<file path="config.mk">
export PLATFORM = asap7
export DESIGN_NAME = wb_sched_flat
export DESIGN_NICKNAME = d
export VERILOG_FILES = /design/src/rtl/wb_sched_if.sv /design/src/rtl/wb_sched.sv /design/src/flat_wrapper.sv
export SDC_FILE = /design/constraint.sdc
export NUM_CORES = 1
export LEC_CHECK = 0
export ABC_CLOCK_PERIOD_IN_PS = 602
export BUFFER_PORTS_ARGS = -buffer_cell BUFx2_ASAP7_75t_R
export CAP_MARGIN = 20
export CELL_PAD_IN_SITES_DETAIL_PLACEMENT = 1
export CELL_PAD_IN_SITES_GLOBAL_PLACEMENT = 1
export CORE_UTILIZATION = 40
export CORNER = TC
export CTS_CLUSTER_SIZE = 25
export DETAILED_ROUTE_END_ITERATION = 7
export PLACE_DENSITY = 0.75
export SETUP_SLACK_MARGIN = 5.0
export SLEW_MARGIN = 0
export SYNTH_ARGS = -nofsm -noshare
export SYNTH_HDL_FRONTEND = slang
export SYNTH_SLANG_ARGS = --single-unit
</file>
<file path="constraint.sdc">
# times in ps, capacitances in fF
create_clock -name clk -period 602 [get_ports clk]
set_clock_uncertainty 15 [all_clocks]
set_input_delay 120.4 -clock clk [delete_from_list [all_inputs] [get_ports clk]]
set_output_delay 120.4 -clock clk [all_outputs]
set_load 0.5 [all_outputs]
</file>
<file path="src/rtl/wb_sched_if.sv">
// Requester-side bus for the writeback scheduler: per-requester valid/addr/data
// flattened into packed vectors, with a combinational ready returned per lane.
interface wb_sched_if #(
  parameter int NREQ = 3
);
  logic [NREQ-1:0]   req_valid;
  logic [3*NREQ-1:0] req_addr;
  logic [8*NREQ-1:0] req_data;
  logic [NREQ-1:0]   req_ready;

  modport master (output req_valid, req_addr, req_data, input req_ready);
  modport slave  (input req_valid, req_addr, req_data, output req_ready);
endinterface

</file>
<file path="src/rtl/wb_sched.sv">
// Writeback scheduler: round-robin arbitration of 3 requesters onto two
// register-file write ports, with address-conflict suppression on port 4.
module wb_sched #(
  parameter int NREQ = 3
) (
  input  logic       clk,
  input  logic       reset_n,
  wb_sched_if.slave  rq,
  input  logic       hold,
  output logic       we3,
  output logic [2:0] wa3,
  output logic [7:0] wd3,
  output logic       we4,
  output logic [2:0] wa4,
  output logic [7:0] wd4,
  output logic [7:0] stall_cnt
);

  logic [NREQ-1:0][2:0] addr_v;
  logic [NREQ-1:0][7:0] data_v;
  logic [NREQ-1:0]      rdy;
  logic [1:0]           ptr, ptr_nxt, a_idx, b_idx, idx, last_idx;
  logic                 a_vld, b_vld, b_seen, unserved;

  assign addr_v = rq.req_addr;
  assign data_v = rq.req_data;

  function automatic logic [1:0] rr_idx(input logic [1:0] p, input logic [1:0] k);
    logic [2:0] s;
    s = {1'b0, p} + {1'b0, k};
    return (s >= 3'd3) ? 2'(s - 3'd3) : s[1:0];
  endfunction

  // Slot B looks only at the very next valid requester after slot A; a
  // conflicting one is left for the next cycle rather than skipped over.
  always_comb begin
    a_vld  = 1'b0;
    b_vld  = 1'b0;
    b_seen = 1'b0;
    a_idx  = 2'd0;
    b_idx  = 2'd0;
    idx    = 2'd0;
    for (int k = 0; k < 3; k++) begin
      idx = rr_idx(ptr, 2'(k));
      if (rq.req_valid[idx]) begin
        if (!a_vld) begin
          a_vld = 1'b1;
          a_idx = idx;
        end else if (!b_seen) begin
          b_seen = 1'b1;
          if (addr_v[idx] != addr_v[a_idx]) begin
            b_vld = 1'b1;
            b_idx = idx;
          end
        end
      end
    end
    if (hold || !reset_n) begin
      a_vld = 1'b0;
      b_vld = 1'b0;
    end
  end

  always_comb begin
    rdy = '0;
    if (a_vld) rdy[a_idx] = 1'b1;
    if (b_vld) rdy[b_idx] = 1'b1;
  end

  assign rq.req_ready = rdy;
  assign unserved     = |(rq.req_valid & ~rdy);
  assign last_idx     = b_vld ? b_idx : a_idx;
  assign ptr_nxt      = !a_vld ? ptr : (last_idx == 2'd2) ? 2'd0 : 2'(last_idx + 2'd1);

  always_ff @(posedge clk or negedge reset_n) begin
    if (!reset_n) begin
      ptr       <= 2'd0;
      we3       <= 1'b0;
      wa3       <= 3'd0;
      wd3       <= 8'd0;
      we4       <= 1'b0;
      wa4       <= 3'd0;
      wd4       <= 8'd0;
      stall_cnt <= 8'd0;
    end else begin
      ptr <= ptr_nxt;
      we3 <= a_vld;
      we4 <= b_vld;
      if (a_vld) begin
        wa3 <= addr_v[a_idx];
        wd3 <= data_v[a_idx];
      end
      if (b_vld) begin
        wa4 <= addr_v[b_idx];
        wd4 <= data_v[b_idx];
      end
      if (unserved && stall_cnt != 8'hFF) stall_cnt <= stall_cnt + 8'd1;
    end
  end

endmodule

</file>
<file path="src/flat_wrapper.sv">
// flat-port wrapper written by rule: the top's interface ports become plain ports
module wb_sched_flat 
#(
  parameter int NREQ = 3
)
  (clk, reset_n, hold, we3, wa3, wd3, we4, wa4, wd4, stall_cnt, rq_req_valid, rq_req_addr, rq_req_data, rq_req_ready);
  wb_sched_if #(.NREQ(NREQ)) rq_i ();
  input  logic clk;
  input  logic reset_n;
  input  logic hold;
  output logic we3;
  output logic [2:0] wa3;
  output logic [7:0] wd3;
  output logic we4;
  output logic [2:0] wa4;
  output logic [7:0] wd4;
  output logic [7:0] stall_cnt;
  input wire logic [$bits(rq_i.req_valid)-1:0] rq_req_valid;
  input wire logic [$bits(rq_i.req_addr)-1:0] rq_req_addr;
  input wire logic [$bits(rq_i.req_data)-1:0] rq_req_data;
  output wire logic [$bits(rq_i.req_ready)-1:0] rq_req_ready;
  assign rq_i.req_valid = rq_req_valid;
  assign rq_i.req_addr = rq_req_addr;
  assign rq_i.req_data = rq_req_data;
  assign rq_req_ready = rq_i.req_ready;
  wb_sched #(.NREQ(NREQ)) u_core (.clk(clk), .reset_n(reset_n), .rq(rq_i), .hold(hold), .we3(we3), .wa3(wa3), .wd3(wd3), .we4(we4), .wa4(wa4), .wd4(wd4), .stall_cnt(stall_cnt));
endmodule
</file>
<file path="asap7_excerpts/config.mk">
# Excerpt of asap7/config.mk
# The design's config.mk overrides what is set with ?=.
export DONT_USE_CELLS          = *x1p*_ASAP7* *xp*_ASAP7*
export DONT_USE_CELLS          += SDF* ICG*
export PLACE_DENSITY ?= 0.60
export MIN_ROUTING_LAYER       ?= M2
export MIN_CLK_ROUTING_LAYER   ?= M4
export MAX_ROUTING_LAYER       ?= M7
</file>
<file path="asap7_excerpts/tech.lef">
# Excerpt of asap7/lef/asap7_tech_1x_201209.lef
LAYER M2
  TYPE ROUTING ;
  DIRECTION HORIZONTAL ;
  WIDTH 0.018 ;
  PITCH 0.045 0.036 ;
END M2
LAYER M3
  TYPE ROUTING ;
  DIRECTION VERTICAL ;
  PITCH 0.036 ;
  WIDTH 0.018 ;
END M3
LAYER M4
  TYPE ROUTING ;
  DIRECTION HORIZONTAL ;
  PITCH 0.048 ;
  WIDTH 0.024 ;
END M4
LAYER M5
  TYPE ROUTING ;
  DIRECTION VERTICAL ;
  PITCH 0.048 ;
  WIDTH 0.024 ;
END M5
LAYER M6
  TYPE ROUTING ;
  DIRECTION HORIZONTAL ;
  PITCH 0.064 ;
  WIDTH 0.032 ;
END M6
LAYER M7
  TYPE ROUTING ;
  DIRECTION VERTICAL ;
  PITCH 0.064 ;
  WIDTH 0.032 ;
  TYPE ROUTING ;
  DIRECTION VERTICAL ;
END M7
# Excerpt of asap7/lef/asap7sc7p5t_28_R_1x_220121a.lef
SITE asap7sc7p5t
  CLASS CORE ;
  SIZE 0.054 BY 0.270 ;
END asap7sc7p5t
</file>
<file path="asap7_excerpts/setRC.tcl">
# Excerpt of asap7/setRC.tcl
# Resistance in kohm and capacitance in fF, per um of wire. Final timing uses extracted values instead.
set_layer_rc -layer M2 -resistance 4.62311E-02 -capacitance 1.84542E-01
set_layer_rc -layer M3 -resistance 3.63251E-02 -capacitance 1.53955E-01
set_layer_rc -layer M4 -resistance 2.03083E-02 -capacitance 1.89434E-01
set_layer_rc -layer M5 -resistance 1.93005E-02 -capacitance 1.71593E-01
set_layer_rc -layer M6 -resistance 1.18619E-02 -capacitance 1.76146E-01
set_layer_rc -layer M7 -resistance 1.25311E-02 -capacitance 1.47030E-01
set_wire_rc -signal -resistance 3.23151E-02 -capacitance 1.73323E-01
set_wire_rc -clock -resistance 5.13971E-02 -capacitance 1.44549E-01
</file>
<file path="asap7_excerpts/cells.lib">
/* Parts of the Liberty data used for synthesis and timing (excerpt, values as in the source).
   Cells: for some kinds of gate, the type with the most instances after synthesis (run 1). It also
   covers part of the worst setup path after synthesis (run 1). Some of that path's arcs have their
   delay table, with only the index points near the path's slews and loads. Where several tables fit
   an arc's edges, the slowest sets its delay; tables that set no delay on this path are left out.
   All files have the units and conditions of the first. Other cells, attributes and tables are
   omitted. */
/* asap7/lib/NLDM/asap7sc7p5t_AO_RVT_TT_nldm_211120.lib.gz */
library (asap7sc7p5t_AO_RVT_TT_nldm_211120) {
  delay_model : table_lookup;
  capacitive_load_unit (1,ff);
  leakage_power_unit : "1pW";
  time_unit : "1ps";
  voltage_unit : "1V";
  nom_temperature : 25;
  nom_voltage : 0.7;
  operating_conditions (PVT_0P7V_25C) {
    process : 1;
    temperature : 25;
    voltage : 0.7;
  }
  lu_table_template (delay_template_7x7_x1) {
    variable_1 : input_net_transition;
    variable_2 : total_output_net_capacitance;
  }
  cell (AO21x1_ASAP7_75t_R) {
    area : 0.08748;
    leakage_power () {
      value : 121.333;
    }
    pin (Y) {
      direction : output;
      function : "(A1 * A2) + (B)";
      max_capacitance : 46.08;
    }
    pin (A1) {
      direction : input;
      capacitance : 0.556025;
      rise_capacitance : 0.556025;
      fall_capacitance : 0.547479;
    }
    pin (A2) {
      direction : input;
      capacitance : 0.57002;
      rise_capacitance : 0.57002;
      fall_capacitance : 0.56961;
    }
    pin (B) {
      direction : input;
      capacitance : 0.570737;
      rise_capacitance : 0.56451;
      fall_capacitance : 0.570737;
    }
  }
  cell (AOI22x1_ASAP7_75t_R) {
    area : 0.1458;
    pin (Y) {
      direction : output;
      function : "(!A1 * !B1) + (!A1 * !B2) + (!A2 * !B1) + (!A2 * !B2)";
      max_capacitance : 46.08;
      timing () {
        related_pin : "B1";
        timing_sense : negative_unate;
        timing_type : combinational;
        when : "(!A1 * A2 * B2)";
        cell_rise (delay_template_7x7_x1) {
          index_1 ("5, 10, 20");
          index_2 ("2.88, 5.76");
          values ( \
            "20.9742, 32.1341", \
            "22.4304, 33.6163", \
            "25.144, 36.3666" \
          );
        }
      }
    }
    pin (A1) {
      direction : input;
      capacitance : 1.07125;
      rise_capacitance : 1.07125;
      fall_capacitance : 1.05369;
    }
    pin (A2) {
      direction : input;
      capacitance : 1.20547;
      rise_capacitance : 1.20541;
      fall_capacitance : 1.20547;
    }
    pin (B1) {
      direction : input;
      capacitance : 0.977455;
      rise_capacitance : 0.977455;
      fall_capacitance : 0.976512;
    }
    pin (B2) {
      direction : input;
      capacitance : 1.12135;
      rise_capacitance : 1.10734;
      fall_capacitance : 1.12135;
    }
  }
}
/* asap7/lib/NLDM/asap7sc7p5t_INVBUF_RVT_TT_nldm_220122.lib.gz */
library (asap7sc7p5t_INVBUF_RVT_TT_nldm_211120) {
  lu_table_template (delay_template_7x7_x1) {
    variable_1 : input_net_transition;
    variable_2 : total_output_net_capacitance;
  }
  cell (BUFx3_ASAP7_75t_R) {
    area : 0.08748;
    pin (Y) {
      direction : output;
      function : "A";
      max_capacitance : 92.16;
      timing () {
        related_pin : "A";
        timing_sense : positive_unate;
        timing_type : combinational;
        cell_fall (delay_template_7x7_x1) {
          index_1 ("10, 20, 40");
          index_2 ("1.44, 2.88");
          values ( \
            "18.3329, 20.5664", \
            "22.0225, 24.2364", \
            "28.2286, 30.5576" \
          );
        }
      }
    }
    pin (A) {
      direction : input;
      capacitance : 0.62959;
      rise_capacitance : 0.62959;
      fall_capacitance : 0.629566;
    }
  }
  cell (INVx1_ASAP7_75t_R) {
    area : 0.04374;
    leakage_power () {
      value : 51.1588;
    }
    pin (Y) {
      direction : output;
      function : "!A";
      max_capacitance : 46.08;
    }
    pin (A) {
      direction : input;
      capacitance : 0.619928;
      rise_capacitance : 0.619928;
      fall_capacitance : 0.619647;
    }
  }
}
/* asap7/lib/NLDM/asap7sc7p5t_OA_RVT_TT_nldm_211120.lib.gz */
library (asap7sc7p5t_OA_RVT_TT_nldm_211120) {
  lu_table_template (delay_template_7x7_x1) {
    variable_1 : input_net_transition;
    variable_2 : total_output_net_capacitance;
  }
  cell (OA211x2_ASAP7_75t_R) {
    area : 0.11664;
    leakage_power () {
      value : 158.446;
    }
    pin (Y) {
      direction : output;
      function : "(A1 * B * C) + (A2 * B * C)";
      max_capacitance : 92.16;
    }
    pin (A1) {
      direction : input;
      capacitance : 0.488092;
      rise_capacitance : 0.483123;
      fall_capacitance : 0.488092;
    }
    pin (A2) {
      direction : input;
      capacitance : 0.516908;
      rise_capacitance : 0.516651;
      fall_capacitance : 0.516908;
    }
    pin (B) {
      direction : input;
      capacitance : 0.393812;
      rise_capacitance : 0.393812;
      fall_capacitance : 0.387549;
    }
    pin (C) {
      direction : input;
      capacitance : 0.404454;
      rise_capacitance : 0.404454;
      fall_capacitance : 0.395856;
    }
  }
  cell (OA222x2_ASAP7_75t_R) {
    area : 0.17496;
    pin (Y) {
      direction : output;
      function : "(A1 * B1 * C1) + (A1 * B1 * C2) + (A1 * B2 * C1) + (A1 * B2 * C2) + (A2 * B1 * C1) + (A2 * B1 * C2) + (A2 * B2 * C1) + (A2 * B2 * C2)";
      max_capacitance : 92.16;
      timing () {
        related_pin : "B1";
        timing_sense : positive_unate;
        timing_type : combinational;
        when : "(A1 * A2 * !B2 * !C1 * C2)";
        cell_fall (delay_template_7x7_x1) {
          index_1 ("5, 10");
          index_2 ("1.44, 2.88");
          values ( \
            "29.91, 33.8077", \
            "31.4557, 35.351" \
          );
        }
      }
    }
    pin (A1) {
      direction : input;
      capacitance : 0.589071;
      rise_capacitance : 0.588953;
      fall_capacitance : 0.589071;
    }
    pin (A2) {
      direction : input;
      capacitance : 0.54543;
      rise_capacitance : 0.538624;
      fall_capacitance : 0.54543;
    }
    pin (B1) {
      direction : input;
      capacitance : 0.544597;
      rise_capacitance : 0.544597;
      fall_capacitance : 0.538149;
    }
    pin (B2) {
      direction : input;
      capacitance : 0.498912;
      rise_capacitance : 0.497985;
      fall_capacitance : 0.498912;
    }
    pin (C1) {
      direction : input;
      capacitance : 0.548482;
      rise_capacitance : 0.548482;
      fall_capacitance : 0.541228;
    }
    pin (C2) {
      direction : input;
      capacitance : 0.515187;
      rise_capacitance : 0.515187;
      fall_capacitance : 0.514814;
    }
  }
}
/* asap7/lib/NLDM/asap7sc7p5t_SEQ_RVT_TT_nldm_220123.lib */
library (asap7sc7p5t_SEQ_RVT_TT_nldm_220123) {
  cell (DFFASRHQNx1_ASAP7_75t_R) {
    area : 0.37908;
    leakage_power () {
      value : 288.555;
    }
    pin (QN) {
      direction : output;
      function : "IQN";
      max_capacitance : 46.08;
    }
    pin (CLK) {
      direction : input;
      capacitance : 0.462899;
      rise_capacitance : 0.462899;
      fall_capacitance : 0.461096;
    }
    pin (D) {
      direction : input;
      capacitance : 0.561679;
      rise_capacitance : 0.561679;
      fall_capacitance : 0.558755;
    }
    pin (RESETN) {
      direction : input;
      capacitance : 0.73979;
      rise_capacitance : 0.73979;
      fall_capacitance : 0.737324;
    }
    pin (SETN) {
      direction : input;
      capacitance : 1.07945;
      rise_capacitance : 1.07724;
      fall_capacitance : 1.07945;
    }
    ff (IQN,IQNN) {
      clear : "!SETN";
      clocked_on : "CLK";
      next_state : "!D";
      preset : "!RESETN";
    }
  }
}
/* asap7/lib/NLDM/asap7sc7p5t_SIMPLE_RVT_TT_nldm_211120.lib.gz */
library (asap7sc7p5t_SIMPLE_RVT_TT_nldm_211120) {
  lu_table_template (delay_template_7x7_x1) {
    variable_1 : input_net_transition;
    variable_2 : total_output_net_capacitance;
  }
  cell (NAND2x2_ASAP7_75t_R) {
    area : 0.1458;
    pin (Y) {
      direction : output;
      function : "(!A) + (!B)";
      max_capacitance : 92.16;
      timing () {
        related_pin : "A";
        timing_sense : negative_unate;
        timing_type : combinational;
        cell_rise (delay_template_7x7_x1) {
          index_1 ("10, 20");
          index_2 ("2.88, 5.76");
          values ( \
            "14.9962, 20.89", \
            "18.69, 24.5359" \
          );
        }
      }
    }
    pin (A) {
      direction : input;
      capacitance : 1.92205;
      rise_capacitance : 1.92205;
      fall_capacitance : 1.84754;
    }
    pin (B) {
      direction : input;
      capacitance : 2.03952;
      rise_capacitance : 2.03814;
      fall_capacitance : 2.03952;
    }
  }
  cell (OR2x2_ASAP7_75t_R) {
    area : 0.08748;
    pin (Y) {
      direction : output;
      function : "(A) + (B)";
      max_capacitance : 92.16;
      timing () {
        related_pin : "B";
        timing_sense : positive_unate;
        timing_type : combinational;
        cell_rise (delay_template_7x7_x1) {
          index_1 ("20, 40");
          index_2 ("1.44, 2.88");
          values ( \
            "22.9323, 26.2979", \
            "28.5069, 31.9444" \
          );
        }
      }
    }
    pin (A) {
      direction : input;
      capacitance : 0.506717;
      rise_capacitance : 0.495458;
      fall_capacitance : 0.506717;
    }
    pin (B) {
      direction : input;
      capacitance : 0.520764;
      rise_capacitance : 0.520764;
      fall_capacitance : 0.519559;
    }
  }
  cell (XOR2x2_ASAP7_75t_R) {
    area : 0.16038;
    pin (Y) {
      direction : output;
      function : "(A * !B) + (!A * B)";
      max_capacitance : 92.16;
      timing () {
        related_pin : "B";
        timing_sense : negative_unate;
        timing_type : combinational;
        when : "A";
        cell_fall (delay_template_7x7_x1) {
          index_1 ("10, 20");
          index_2 ("1.44, 2.88, 5.76");
          values ( \
            "27.749, 30.7431, 35.9129", \
            "29.9044, 32.8951, 38.0709" \
          );
        }
      }
    }
    pin (A) {
      direction : input;
      capacitance : 0.920837;
      rise_capacitance : 0.839147;
      fall_capacitance : 0.920837;
    }
    pin (B) {
      direction : input;
      capacitance : 0.972031;
      rise_capacitance : 0.972031;
      fall_capacitance : 0.964337;
    }
  }
}
</file>
The excerpt's cells in the synthesized netlist (run 1) --
Instances and area:
- INVx1 | count 48, total area 2.100 um^2
- AO21x1 | count 43, total area 3.762 um^2
- DFFASRHQNx1 | count 34, total area 12.889 um^2
- OA211x2 | count 22, total area 2.566 um^2
- OR2x2 | count 11, total area 0.962 um^2
- XOR2x2 | count 3, total area 0.481 um^2
- BUFx3 | count 2, total area 0.175 um^2
- OA222x2 | count 1, total area 0.175 um^2
- AOI22x1 | count 1, total area 0.146 um^2
- NAND2x2 | count 1, total area 0.146 um^2
- types not in the excerpt (33) | count 156, total area 17.467 um^2
- all cells | count 322, total area 40.868 um^2

Worst setup path after synthesis (run 1), arc by arc --
Ideal clock, no wire load.
Start of the path: path type input to register, arrival at the input port 120.4 ps
Arc by arc:
- BUFx4f | timing arc A -> Y, edges fall -> fall, slew at the input 0.0 ps, fanout 7, load capacitance 6.90 fF, cell delay 19.9 ps, output arrival 140.3 ps
- NAND2x2 | timing arc A -> Y, edges fall -> rise, slew at the input 16.2 ps, fanout 5, load capacitance 3.20 fF, cell delay 17.9 ps, output arrival 158.2 ps
- AO22x2 | timing arc B2 -> Y, edges rise -> rise, slew at the input 22.0 ps, fanout 6, load capacitance 4.74 fF, cell delay 34.6 ps, output arrival 192.8 ps
- OR2x2 | timing arc B -> Y, edges rise -> rise, slew at the input 26.5 ps, fanout 1, load capacitance 1.03 fF, cell delay 23.8 ps, output arrival 216.6 ps
- AO31x2 | timing arc A2 -> Y, edges rise -> rise, slew at the input 9.7 ps, fanout 1, load capacitance 0.97 fF, cell delay 20.9 ps, output arrival 237.5 ps
- XOR2x2 | timing arc B -> Y, edges rise -> fall, slew at the input 11.5 ps, fanout 1, load capacitance 0.55 fF, cell delay 26.2 ps, output arrival 263.8 ps
- OR3x1 | timing arc B -> Y, edges fall -> fall, slew at the input 9.0 ps, fanout 3, load capacitance 1.81 fF, cell delay 33.5 ps, output arrival 297.2 ps
- AOI22x1 | timing arc B1 -> Y, edges fall -> rise, slew at the input 19.2 ps, fanout 5, load capacitance 4.90 fF, cell delay 32.8 ps, output arrival 330.1 ps
- NOR2x1 | timing arc A -> Y, edges rise -> fall, slew at the input 52.2 ps, fanout 3, load capacitance 1.52 fF, cell delay 24.6 ps, output arrival 354.7 ps
- AO32x1 | timing arc B1 -> Y, edges fall -> fall, slew at the input 25.3 ps, fanout 1, load capacitance 0.63 fF, cell delay 33.8 ps, output arrival 388.5 ps
- BUFx3 | timing arc A -> Y, edges fall -> fall, slew at the input 11.4 ps, fanout 2, load capacitance 1.04 fF, cell delay 18.2 ps, output arrival 406.7 ps
- OA222x2 | timing arc B1 -> Y, edges fall -> fall, slew at the input 7.3 ps, fanout 1, load capacitance 1.20 fF, cell delay 30.0 ps, output arrival 436.6 ps
- BUFx6f | timing arc A -> Y, edges fall -> fall, slew at the input 12.8 ps, fanout 8, load capacitance 5.36 fF, cell delay 20.6 ps, output arrival 457.3 ps
- OR5x1 | timing arc D -> Y, edges fall -> fall, slew at the input 10.8 ps, fanout 1, load capacitance 1.52 fF, cell delay 50.9 ps, output arrival 508.2 ps
- XNOR2x1 | timing arc B -> Y, edges fall -> rise, slew at the input 22.4 ps, fanout 1, load capacitance 0.56 fF, cell delay 13.7 ps, output arrival 521.9 ps
At the end point: arrival time 521.9 ps, data required time 562.8 ps, path slack 40.9 ps

==> impl_metrics.py, run 1 <==
metrics = {
    "floorplanning": {
        "die_y_microns": 12.1,
        "die_area_sq_um": 147,
        "start_util_pct": 40.7,
        "rows": 37,
        "coreArea_sq_um": 100,
        "die_x_microns": 12.1,
        "ios": 74,
    },
    "yosys": {
        "synth_seq_cells": 34,
        "synth_cell_types": 43,
        "syn_avg_cell_area_sq_um": 0.127,
        "ys_seq_area_share_pct": 31.5,
        "yosys.area.top_type_share_pct": 31.5,
        "synth_compound_area_share_pct": 34.2,
        "synth_fa_ha_area_share_pct": 0,
        "synth_top_area_cell": "DFFASRHQNx1",
        "synth-simple-area-share_pct": 18.7,
        "synth_comb_area_leader": "compound AO/OA/AOI/OAI gates",
        "async_flop_share_pct": 100,
        "synth.area.top_cells": "DFFASRHQNx1 (32%), AO21x1 (9.2%), OA211x2 (6.3%), INVx1 (5.1%), AO222x2 (4.7%)",
        "synth_xor_area_share_pct": 4.50,
        "syn-cell-area_sq_um": 40.9,
        "ys_dominant_reg_cell": "DFFASRHQNx1",
        "netlist_instances": 322,
        "yosysWarnings": 1,
    },
    "clock_network": {
        "clkLatencyLatePin_ps": 51,
        "cts_buffers": 5,
        "clk_path_buf_depth": 2,
        "cts_root_buf": "BUFx2",
        "cts.reportedPaths.clkPinSlew_ps": 32,
        "post_cts_resize_count": 0,
        "cts.sinks": 34,
        "htree_levels": 2,
        "cts_tree": "done",
    },
    "timing": {
        "worst_slew_pin_slew_ps": 122,
        "max_freq_mhz": 1720,
        "hold_violations": 0,
        "slew_viol_final": 0,
        "setup_ws_ps": 22.2,
        "tns_ps": 0,
        "grt_setup_unrepaired": "false",
        "fin_crit_sh_pct": 96.3,
        "finalSetupViolCount": 0,
        "max_slew_margin_pct": 62.0,
        "period_minus_slack_ps": 580,
        "whs_ps": 42.4,
    },
    "critical_path": {
        "cp.arrival_ps": 444,
        "crit_fanout": 6,
        "r2r_setup_slack_ps": 78,
        "cp-start-kind": "register",
        "cpMaxStageDelayCell": "DFFASRHQNx1",
        "critPathMaxStageDelay_ps": 76,
        "required_ps": 467,
        "cp_cell_sequence": "BUFx3, NAND2x2, AO22x2, OR2x2, AO31x2, XOR2x2, OR3x1, AOI22x1, INVx4, AND2x4, AO21x2, BUFx2",
        "reg2reg_depth": 14,
        "timing.rr.end": "u_core.stall_cnt[3]",
        "r2r_start": "u_core.ptr[0]",
        "setup.worst_path.end_class": "primary output",
        "crit_type": "register to primary output",
    },
    "power_and_ir_drop": {
        "power_density_nw_per_um2": 8760,
        "power.leakage_nw": 34.7,
        "ir_drop_mv": 2.65,
    },
    "grt": {
        "grt_overflow": 0,
        "grt_pass1_wl_microns": 1700,
        "gr-usage-all-layers_pct": 8.97,
        "first_global_vias": 3439,
        "grt_max_degree": 33,
    },
    "hold_path": {
        "hold_path.class": "input pin to asynchronous set/reset pin",
    },
    "drt": {
        "ant_nets": 0,
        "routedWlPerCell_microns": 2.13,
        "first_pass_iters": 3,
        "drt_iter0_drc": 84,
        "drt-total-wl_microns": 1070,
        "vias": 3550,
        "viasPerCell": 7.07,
        "drcViolationCount": 0,
    },
    "flow_run": {
        "max_cap_viol_count": 0,
    },
    "finish": {
        "layout.nets": 468,
        "n_antenna_cell": 0,
        "postLayoutCoreUtil_pct": 49.6,
        "nFillCells": 738,
        "drive_above_1_share_pct": 43.9,
        "syn2layout_area_growth_pct": 21.9,
        "final_cells": 502,
    },
    "placement": {
        "portBuffers": 73,
        "dp.cells": 493,
        "dp_hpwl_microns": 833,
        "routabilityCongestion": 0.535,
        "dp_slack_ps": 26.0,
    },
    "outcome": {
        "status": "finished, final reports clean",
    },
}
## worst max path at each step
stage | cells after the start | end | slack (ps) | startpoint
floorplan | 15 | u_core.stall_cnt[3] | 41 | rq_req_valid[0]
global placement | 14 | u_core.stall_cnt[3] | 33 | rq_req_valid[0]
detailed placement | 14 | u_core.stall_cnt[3] | 26 | rq_req_valid[0]
CTS | 12 | rq_req_ready[2] | 25 | u_core.ptr[0]
global route | 11 | rq_req_ready[0] | 7 | u_core.ptr[0]
finish | 12 | rq_req_ready[2] | 22 | u_core.ptr[0]
## synthesized netlist by cell type, drive strengths merged, types with 3 or more instances
cell,n
XNOR2,8
AND2,17
OR4,5
AOI21,6
OA31,4
AO21,44
AO222,11
BUF,25
DFFASRHQN,34
AO32,5
AOI211,3
XOR2,3
OR2,11
OA211,22
OA21,9
OAI21,3
NOR2,7
OR3,5
AND3,19
NAND2,16
INV,51
## per-stage QoR
stage | area [sq um] | power (W)
2_1_floorplan | 42.3 | 0.000341
6_report | 49.8 | 0.000436
3_5_place_dp | 49.0 | 0.000401
3_3_place_gp | 49.0 | 0.000398
5_1_grt | 49.8 | 0.000455
4_1_cts | 49.8 | 0.000438
## what timing repair did
item	4_1_cts	5_1_grt
hold endpoints to repair	0	0
endpoints found under the setup margin	3	0
hold buffers	0	0
setup buffers	3	0
## layout by cell type, fill, tap and decap left out, drive strengths merged, types with 3 or more instances in the layout
cell       count
AND2          17
AND3          19
AO21          44
AO222         11
AO32           5
AOI21          6
AOI211         3
BUF           98
DFFASRHQN     34
INV           51
NAND2         16
NOR2           7
OA21           9
OA211         22
OA31           4
OAI21          3
OR2           11
OR3            5
OR4            5
TIEHI         34
XNOR2          8
XOR2           3
## sequential cells by signal, indices dropped and copies added, names as in the netlist
| name | cells |
|---|---|
| u_core.we4 | 1 |
| u_core.wd3 | 8 |
| u_core.we3 | 1 |
| u_core.wa3 | 3 |
| u_core.wa4 | 3 |
| u_core.stall_cnt | 8 |
| u_core.wd4 | 8 |
| u_core.ptr | 2 |
## power by group
group	switching (W)	leakage (nW)	internal [W]
Combinational	0.000136	28.3	0.000149
Clock	0.0000212	0.580	0.0000141
Sequential	0.0000135	5.87	0.000102
## cell type report
cell class | instances | area (sq um) | share of cell area [%]
tie cells | 34 | 1.49 | 2.99
inverters | 51 | 2.30 | 4.63
clock buffers | 6 | 0.539 | 1.08
well taps | 74 | 2.16 | 4.33
repair buffers | 92 | 6.98 | 14.0
flip-flops and latches | 34 | 12.9 | 25.9
multi-input cells | 211 | 23.4 | 47.1
## cell families (layout without fill, tap and decap cells)
logic type / count (synthesis) / after routing
other cells: 1 / 34
flops: 34 / 34
compound gates: 117 / 117
buf+inv: 76 / 149
simple gates: 83 / 83
xor+xnor: 11 / 11
## critical path, delay by kind of cell, from the launching register on
family,cells,cell delay (ps)
AOI/OAI and AO/OA,4,116
xor gates and xnor gates,1,27
buffers and inverters,3,70
DFF,1,76
and+or+nand+nor,4,101
## metal layers
metal | routed length, microns | up-vias | GRT usage, %
M1 | - | 1307 | -
M2 | 415 | 1994 | 20.7
M3 | 524 | 199 | 18.2
M4 | 90 | 50 | 2.46
M5 | 41 | 0 | 2.26
M6 | 0 | 0 | 0
M7 | 0 | - | 0
Note: power is estimated with default switching activity, not from simulation.
==> run 2, diff against run 1 <==
- PLACE_DENSITY: 0.75 -> not set
- PLACE_DENSITY_LB_ADDON: not set -> 0.1
==> run 2 against run 1 <==
Effect of this change: sequential cell count is the same; via count fell by 2.1%; maximum frequency shrank 0.79%; clock power shrank 1%; sequential share of layout area is 0.47 points lower; global-route usage shrank 0.13 points; die area unchanged; largest power group unchanged.
==> impl_metrics.py, run 2 (synthesis results as in run 1) <==
metrics = {
    "outcome": {
        "status": "finished, final reports clean",
    },
    "finish": {
        "layout_common_cells": "BUFx2 (80), INVx1 (48), AO21x1 (43)",
        "layout.nets": 477,
        "syn2layout_area_growth_pct": 24.1,
        "final_common_cell": "BUFx2",
        "top_regs": "u_core.stall_cnt x8, u_core.wd3 x8, u_core.wd4 x8",
        "drive_above_1_share_pct": 45.6,
        "n_antenna_cell": 0,
    },
    "power_and_ir_drop": {
        "power_density_nw_per_um2": 8750,
        "power.leakage_nw": 36.0,
        "ir_drop_mv": 2.07,
        "power_w": 0.000444,
    },
    "floorplanning": {
        "coreArea_sq_um": 100,
        "start_util_pct": 40.7,
        "ios": 74,
        "rows": 37,
        "die_x_microns": 12.1,
        "die_y_microns": 12.1,
        "die_area_sq_um": 147,
    },
    "clock_network": {
        "cts_buffers": 5,
        "htree_levels": 2,
        "cts_root_buf": "BUFx2",
        "cts.reportedPaths.clkPinSlew_ps": 34,
        "clkLatencyLatePin_ps": 52,
        "clk_path_buf_depth": 2,
        "holdBufCountCts": 0,
        "cts_tree": "done",
        "cts.sinks": 34,
    },
    "critical_path": {
        "setup.worst_path.end_class": "primary output",
        "required_ps": 467,
        "cpMaxStageDelayCell": "DFFASRHQNx1",
        "cp.arrival_ps": 449,
        "critPathTopFamily": "compound AO/OA/AOI/OAI gates",
        "cp_cell_sequence": "INVx2, AND2x2, OAI21x1, AO31x2, XOR2x2, OR3x1, AO22x1, BUFx3, AO32x1, BUFx2",
        "cp-start-kind": "register",
        "critPathMaxStageDelay_ps": 80,
        "crit_fanout": 10,
        "path_buf_inv": 3,
        "crit_type": "register to primary output",
    },
    "timing": {
        "grt_setup_unrepaired": "false",
        "hold_violations": 0,
        "max_freq_mhz": 1710,
        "whs_ps": 45.0,
        "max_slew_margin_pct": 63.5,
        "period_minus_slack_ps": 584,
        "worst_slew_pin_slew_ps": 117,
        "fin_crit_sh_pct": 97.1,
        "tns_ps": 0,
        "finalSetupViolCount": 0,
        "slew_viol_final": 0,
    },
    "drt": {
        "routedWlPerCell_microns": 2.05,
        "drt-total-wl_microns": 1050,
        "drcViolationCount": 0,
        "first_pass_iters": 3,
        "drt_iter0_drc": 52,
        "viasPerCell": 6.77,
        "ant_nets": 0,
        "vias": 3474,
    },
    "grt": {
        "grt_overflow": 0,
        "gr-usage-all-layers_pct": 8.84,
        "grt_pass1_wl_microns": 1660,
        "first_global_vias": 3444,
        "grt_max_degree": 29,
    },
    "hold_path": {
        "hold_path.class": "input pin to asynchronous set/reset pin",
    },
    "placement": {
        "portBuffers": 73,
        "routabilityCongestion": 0.538,
        "dp_hpwl_microns": 823,
    },
    "flow_run": {
        "max_cap_viol_count": 0,
    },
}
==> run 2: cell types whose count changed in the layout (fill, tap and decap cells not counted) <==
cell    delta
BUFx2      +2
AND3x1     -1
BUFx6f     +1
INVx3      +2
AND3x2     +1
INVx2      -1
BUFx8      -1
BUFx3      +8
==> run 2: area by class of cell <==
type	instances	area (sq um)
inverter	51	2.32
tap	74	2.16
clock inverter	1	0.0729
timing repair buffer	101	7.83
clock buffer	7	0.510
multi-input combinational	211	23.5
sequential	34	12.9
fill	758	49.6
tie	34	1.49
==> run 2: final timing paths <==
check	start	endpoint	slack [ps]	cells after the start
max	u_core.ptr[1]	rq_req_ready[1]	18	10
max in group asynchronous	reset_n	u_core.stall_cnt[5]	447	2
max reg2reg	u_core.ptr[1]	u_core.stall_cnt[3]	73	13
min reg2reg	u_core.stall_cnt[7]	u_core.stall_cnt[6]	49	1
min	reset_n	u_core.wd3[3]	45	1
min in group clk	u_core.stall_cnt[7]	u_core.stall_cnt[6]	49	1
==> run 2: what timing repair did <==
action / in CTS / in global routing
endpoints found under the setup margin: 3 / 3
setup buffers: 1 / 6
resized for setup: 0 / 2
pin swaps: 0 / 2
==> run 2: metrics by stage <==
stage          cells  utilization, %  area, sq um  setup slack, ps
2_1_floorplan    355               -         42.3             40.9
3_3_place_gp     498            49.3         49.4             27.4
3_5_place_dp     498            49.3         49.4             21.1
4_1_cts          507            50.0         50.2             14.8
5_1_grt          513            50.6         50.7             5.94
6_report         513            50.6         50.7             17.6
==> run 2: metal layers <==
metal	GRT usage [%]	wire length [microns]
M2	19.9	423
M3	18.4	516
M4	2.13	67
M5	2.63	45
M6	0	0
M7	0	0
==> run 2: power breakdown <==
| group | internal, W | switching [W] |
|---|---|---|
| Sequential | 0.000102 | 0.0000150 |
| Clock | 0.0000124 | 0.0000225 |
| Combinational | 0.000157 | 0.000136 |
==> run 3, diff against run 2 <==
- PLACE_DENSITY: not set -> 0.78
- PLACE_DENSITY_LB_ADDON: 0.1 -> not set
- RECOVER_POWER: not set -> 100
- SKIP_LAST_GASP: not set -> 1
==> run 3 against run 2 <==
Effect of this change: via count is 1.1% lower; die area stayed put; clock power rose by 25%; critical path type unchanged; critical endpoint is now rq_req_ready[2]; worst hold slack improved by 4.9 ps; first-iteration DRC count grew 50%; design area fell by 1.0%; count of clock-buffer cells in the layout did not move; final cell count decreased by 1.4%; maximum frequency grew 0.18%; global-route usage shrank 0.32 points; combinational power decreased by 2%.
==> impl_metrics.py, run 3 (synthesis results as in run 1) <==
metrics = {
    "grt": {
        "grt_max_degree": 35,
        "gr-usage-all-layers_pct": 8.52,
        "grt_pass1_wl_microns": 1630,
        "first_global_vias": 3268,
        "grt_overflow": 0,
    },
    "clock_network": {
        "post_cts_resize_count": 0,
        "cts.sinks": 34,
        "cts_buffers": 5,
        "htree_levels": 2,
        "cts.reportedPaths.clkPinSlew_ps": 32,
        "cts_tree": "done",
        "cts_root_buf": "BUFx2",
        "clkLatencyLatePin_ps": 51,
        "holdBufCountCts": 0,
        "clk_path_buf_depth": 2,
    },
    "critical_path": {
        "r2r_start": "u_core.ptr[1]",
        "setup.worst_path.end_class": "primary output",
        "cp.arrival_ps": 448,
        "cp-start-kind": "register",
        "crit_fanout": 13,
        "crit_type": "register to primary output",
        "r2r_setup_slack_ps": 79,
        "required_ps": 467,
        "startpoint": "u_core.ptr[1]",
    },
    "timing": {
        "max_slew_margin_pct": 53.7,
        "worst_slew_pin_slew_ps": 148,
        "period_minus_slack_ps": 583,
        "whs_ps": 49.9,
        "finalSetupViolCount": 0,
        "max_freq_mhz": 1710,
        "slew_viol_final": 0,
        "grt_setup_unrepaired": "false",
        "hold_violations": 0,
        "fin_crit_sh_pct": 96.9,
        "tns_ps": 0,
    },
    "floorplanning": {
        "coreArea_sq_um": 100,
        "rows": 37,
        "ios": 74,
        "die_area_sq_um": 147,
        "die_x_microns": 12.1,
        "die_y_microns": 12.1,
        "start_util_pct": 40.7,
    },
    "finish": {
        "drive_above_1_share_pct": 44.4,
        "final_common_cell": "BUFx2",
        "syn2layout_area_growth_pct": 22.8,
        "nFillCells": 731,
        "layout.nets": 471,
        "final_area_sq_um": 50.2,
        "n_antenna_cell": 0,
        "layout_common_cells": "BUFx2 (85), INVx1 (48), AO21x1 (43)",
        "postLayoutCoreUtil_pct": 50.0,
        "top_regs": "u_core.stall_cnt x8, u_core.wd3 x8, u_core.wd4 x8",
    },
    "drt": {
        "routedWlPerCell_microns": 2.04,
        "drt-total-wl_microns": 1030,
        "ant_nets": 0,
        "first_pass_iters": 4,
        "viasPerCell": 6.79,
        "drcViolationCount": 0,
        "drt_iter0_drc": 78,
        "vias": 3435,
    },
    "placement": {
        "dp_hpwl_microns": 816,
        "dpl_cell_area_sq_um": 49.1,
        "routabilityCongestion": 0.550,
        "portBuffers": 73,
    },
    "power_and_ir_drop": {
        "ir_drop_mv": 2.37,
        "power_w": 0.000444,
        "power_density_nw_per_um2": 8840,
        "power.leakage_nw": 35.2,
    },
    "hold_path": {
        "hp-start": "u_core.stall_cnt[7]",
        "hold_path.class": "register to register",
    },
    "flow_run": {
        "max_cap_viol_count": 0,
    },
    "outcome": {
        "status": "finished, final reports clean",
    },
}
==> run 3: cell types whose count changed in the layout (fill, tap and decap cells not counted), sizes merged <==
cell,change
BUF,-6
INV,-1
==> run 3: power breakdown <==
part	total (W)	leakage (nW)	internal [W]	switching, W
Combinational	0.000285	28.4	0.000150	0.000135
Clock	0.0000436	0.955	0.0000223	0.0000212
Sequential	0.000115	5.87	0.000102	0.0000135
Total	0.000444	35.2	0.000274	0.000169
==> run 3: cell type report <==
cell class | instances | area, sq um | area share (%)
sequential | 34 | 12.9 | 25.7
inverter | 51 | 2.30 | 4.59
clock buffer | 7 | 0.773 | 1.54
tie | 34 | 1.49 | 2.96
tap | 74 | 2.16 | 4.30
timing repair buffer | 95 | 7.20 | 14.3
multi-input combinational | 211 | 23.4 | 46.6
==> run 3: worst max-delay path, cell delays in order, from the launching register on <==
cell and delay [ps]:
DFFASRHQNx1 78, BUFx3 38, AND3x1 39, OAI21x1 26, AO21x1 32, XOR2x2 26
OR3x1 36, AOI22x1 32, INVx4 14, AND2x2 24, AO21x2 27, BUFx2 20
==> run 3: per-layer routing <==
metal	GRT usage, %	vias to the layer above	wire length, microns
M2	19.2	1885	390
M4	1.97	40	92
M7	0	-	0
M3	18.0	198	511
M5	2.24	0	35
M1	-	1312	-
M6	0	0	0
==> run 3: what timing repair did <==
item	in CTS	in global routing
setup buffers	1	4
pin swaps	0	1
setup endpoints to repair	3	3
gates cloned	0	0
==> run 3: metrics by stage <==
stage               setup slack, ps  cells
floorplan                      40.9    355
global placement               31.8    494
global route                   5.09    506
finish                         18.7    506
CTS                            5.94    502
detailed placement             24.4    494
==> run 3: worst paths after layout <==
| check | end | cells past startpoint |
|---|---|---|
| max | rq_req_ready[2] | 11 |
| min | u_core.stall_cnt[6] | 1 |
| max reg2reg | u_core.stall_cnt[3] | 13 |
| min reg2reg | u_core.stall_cnt[6] | 1 |
| max in group asynchronous | u_core.wd4[3] | 2 |
| min in group asynchronous | u_core.wd3[2] | 2 |
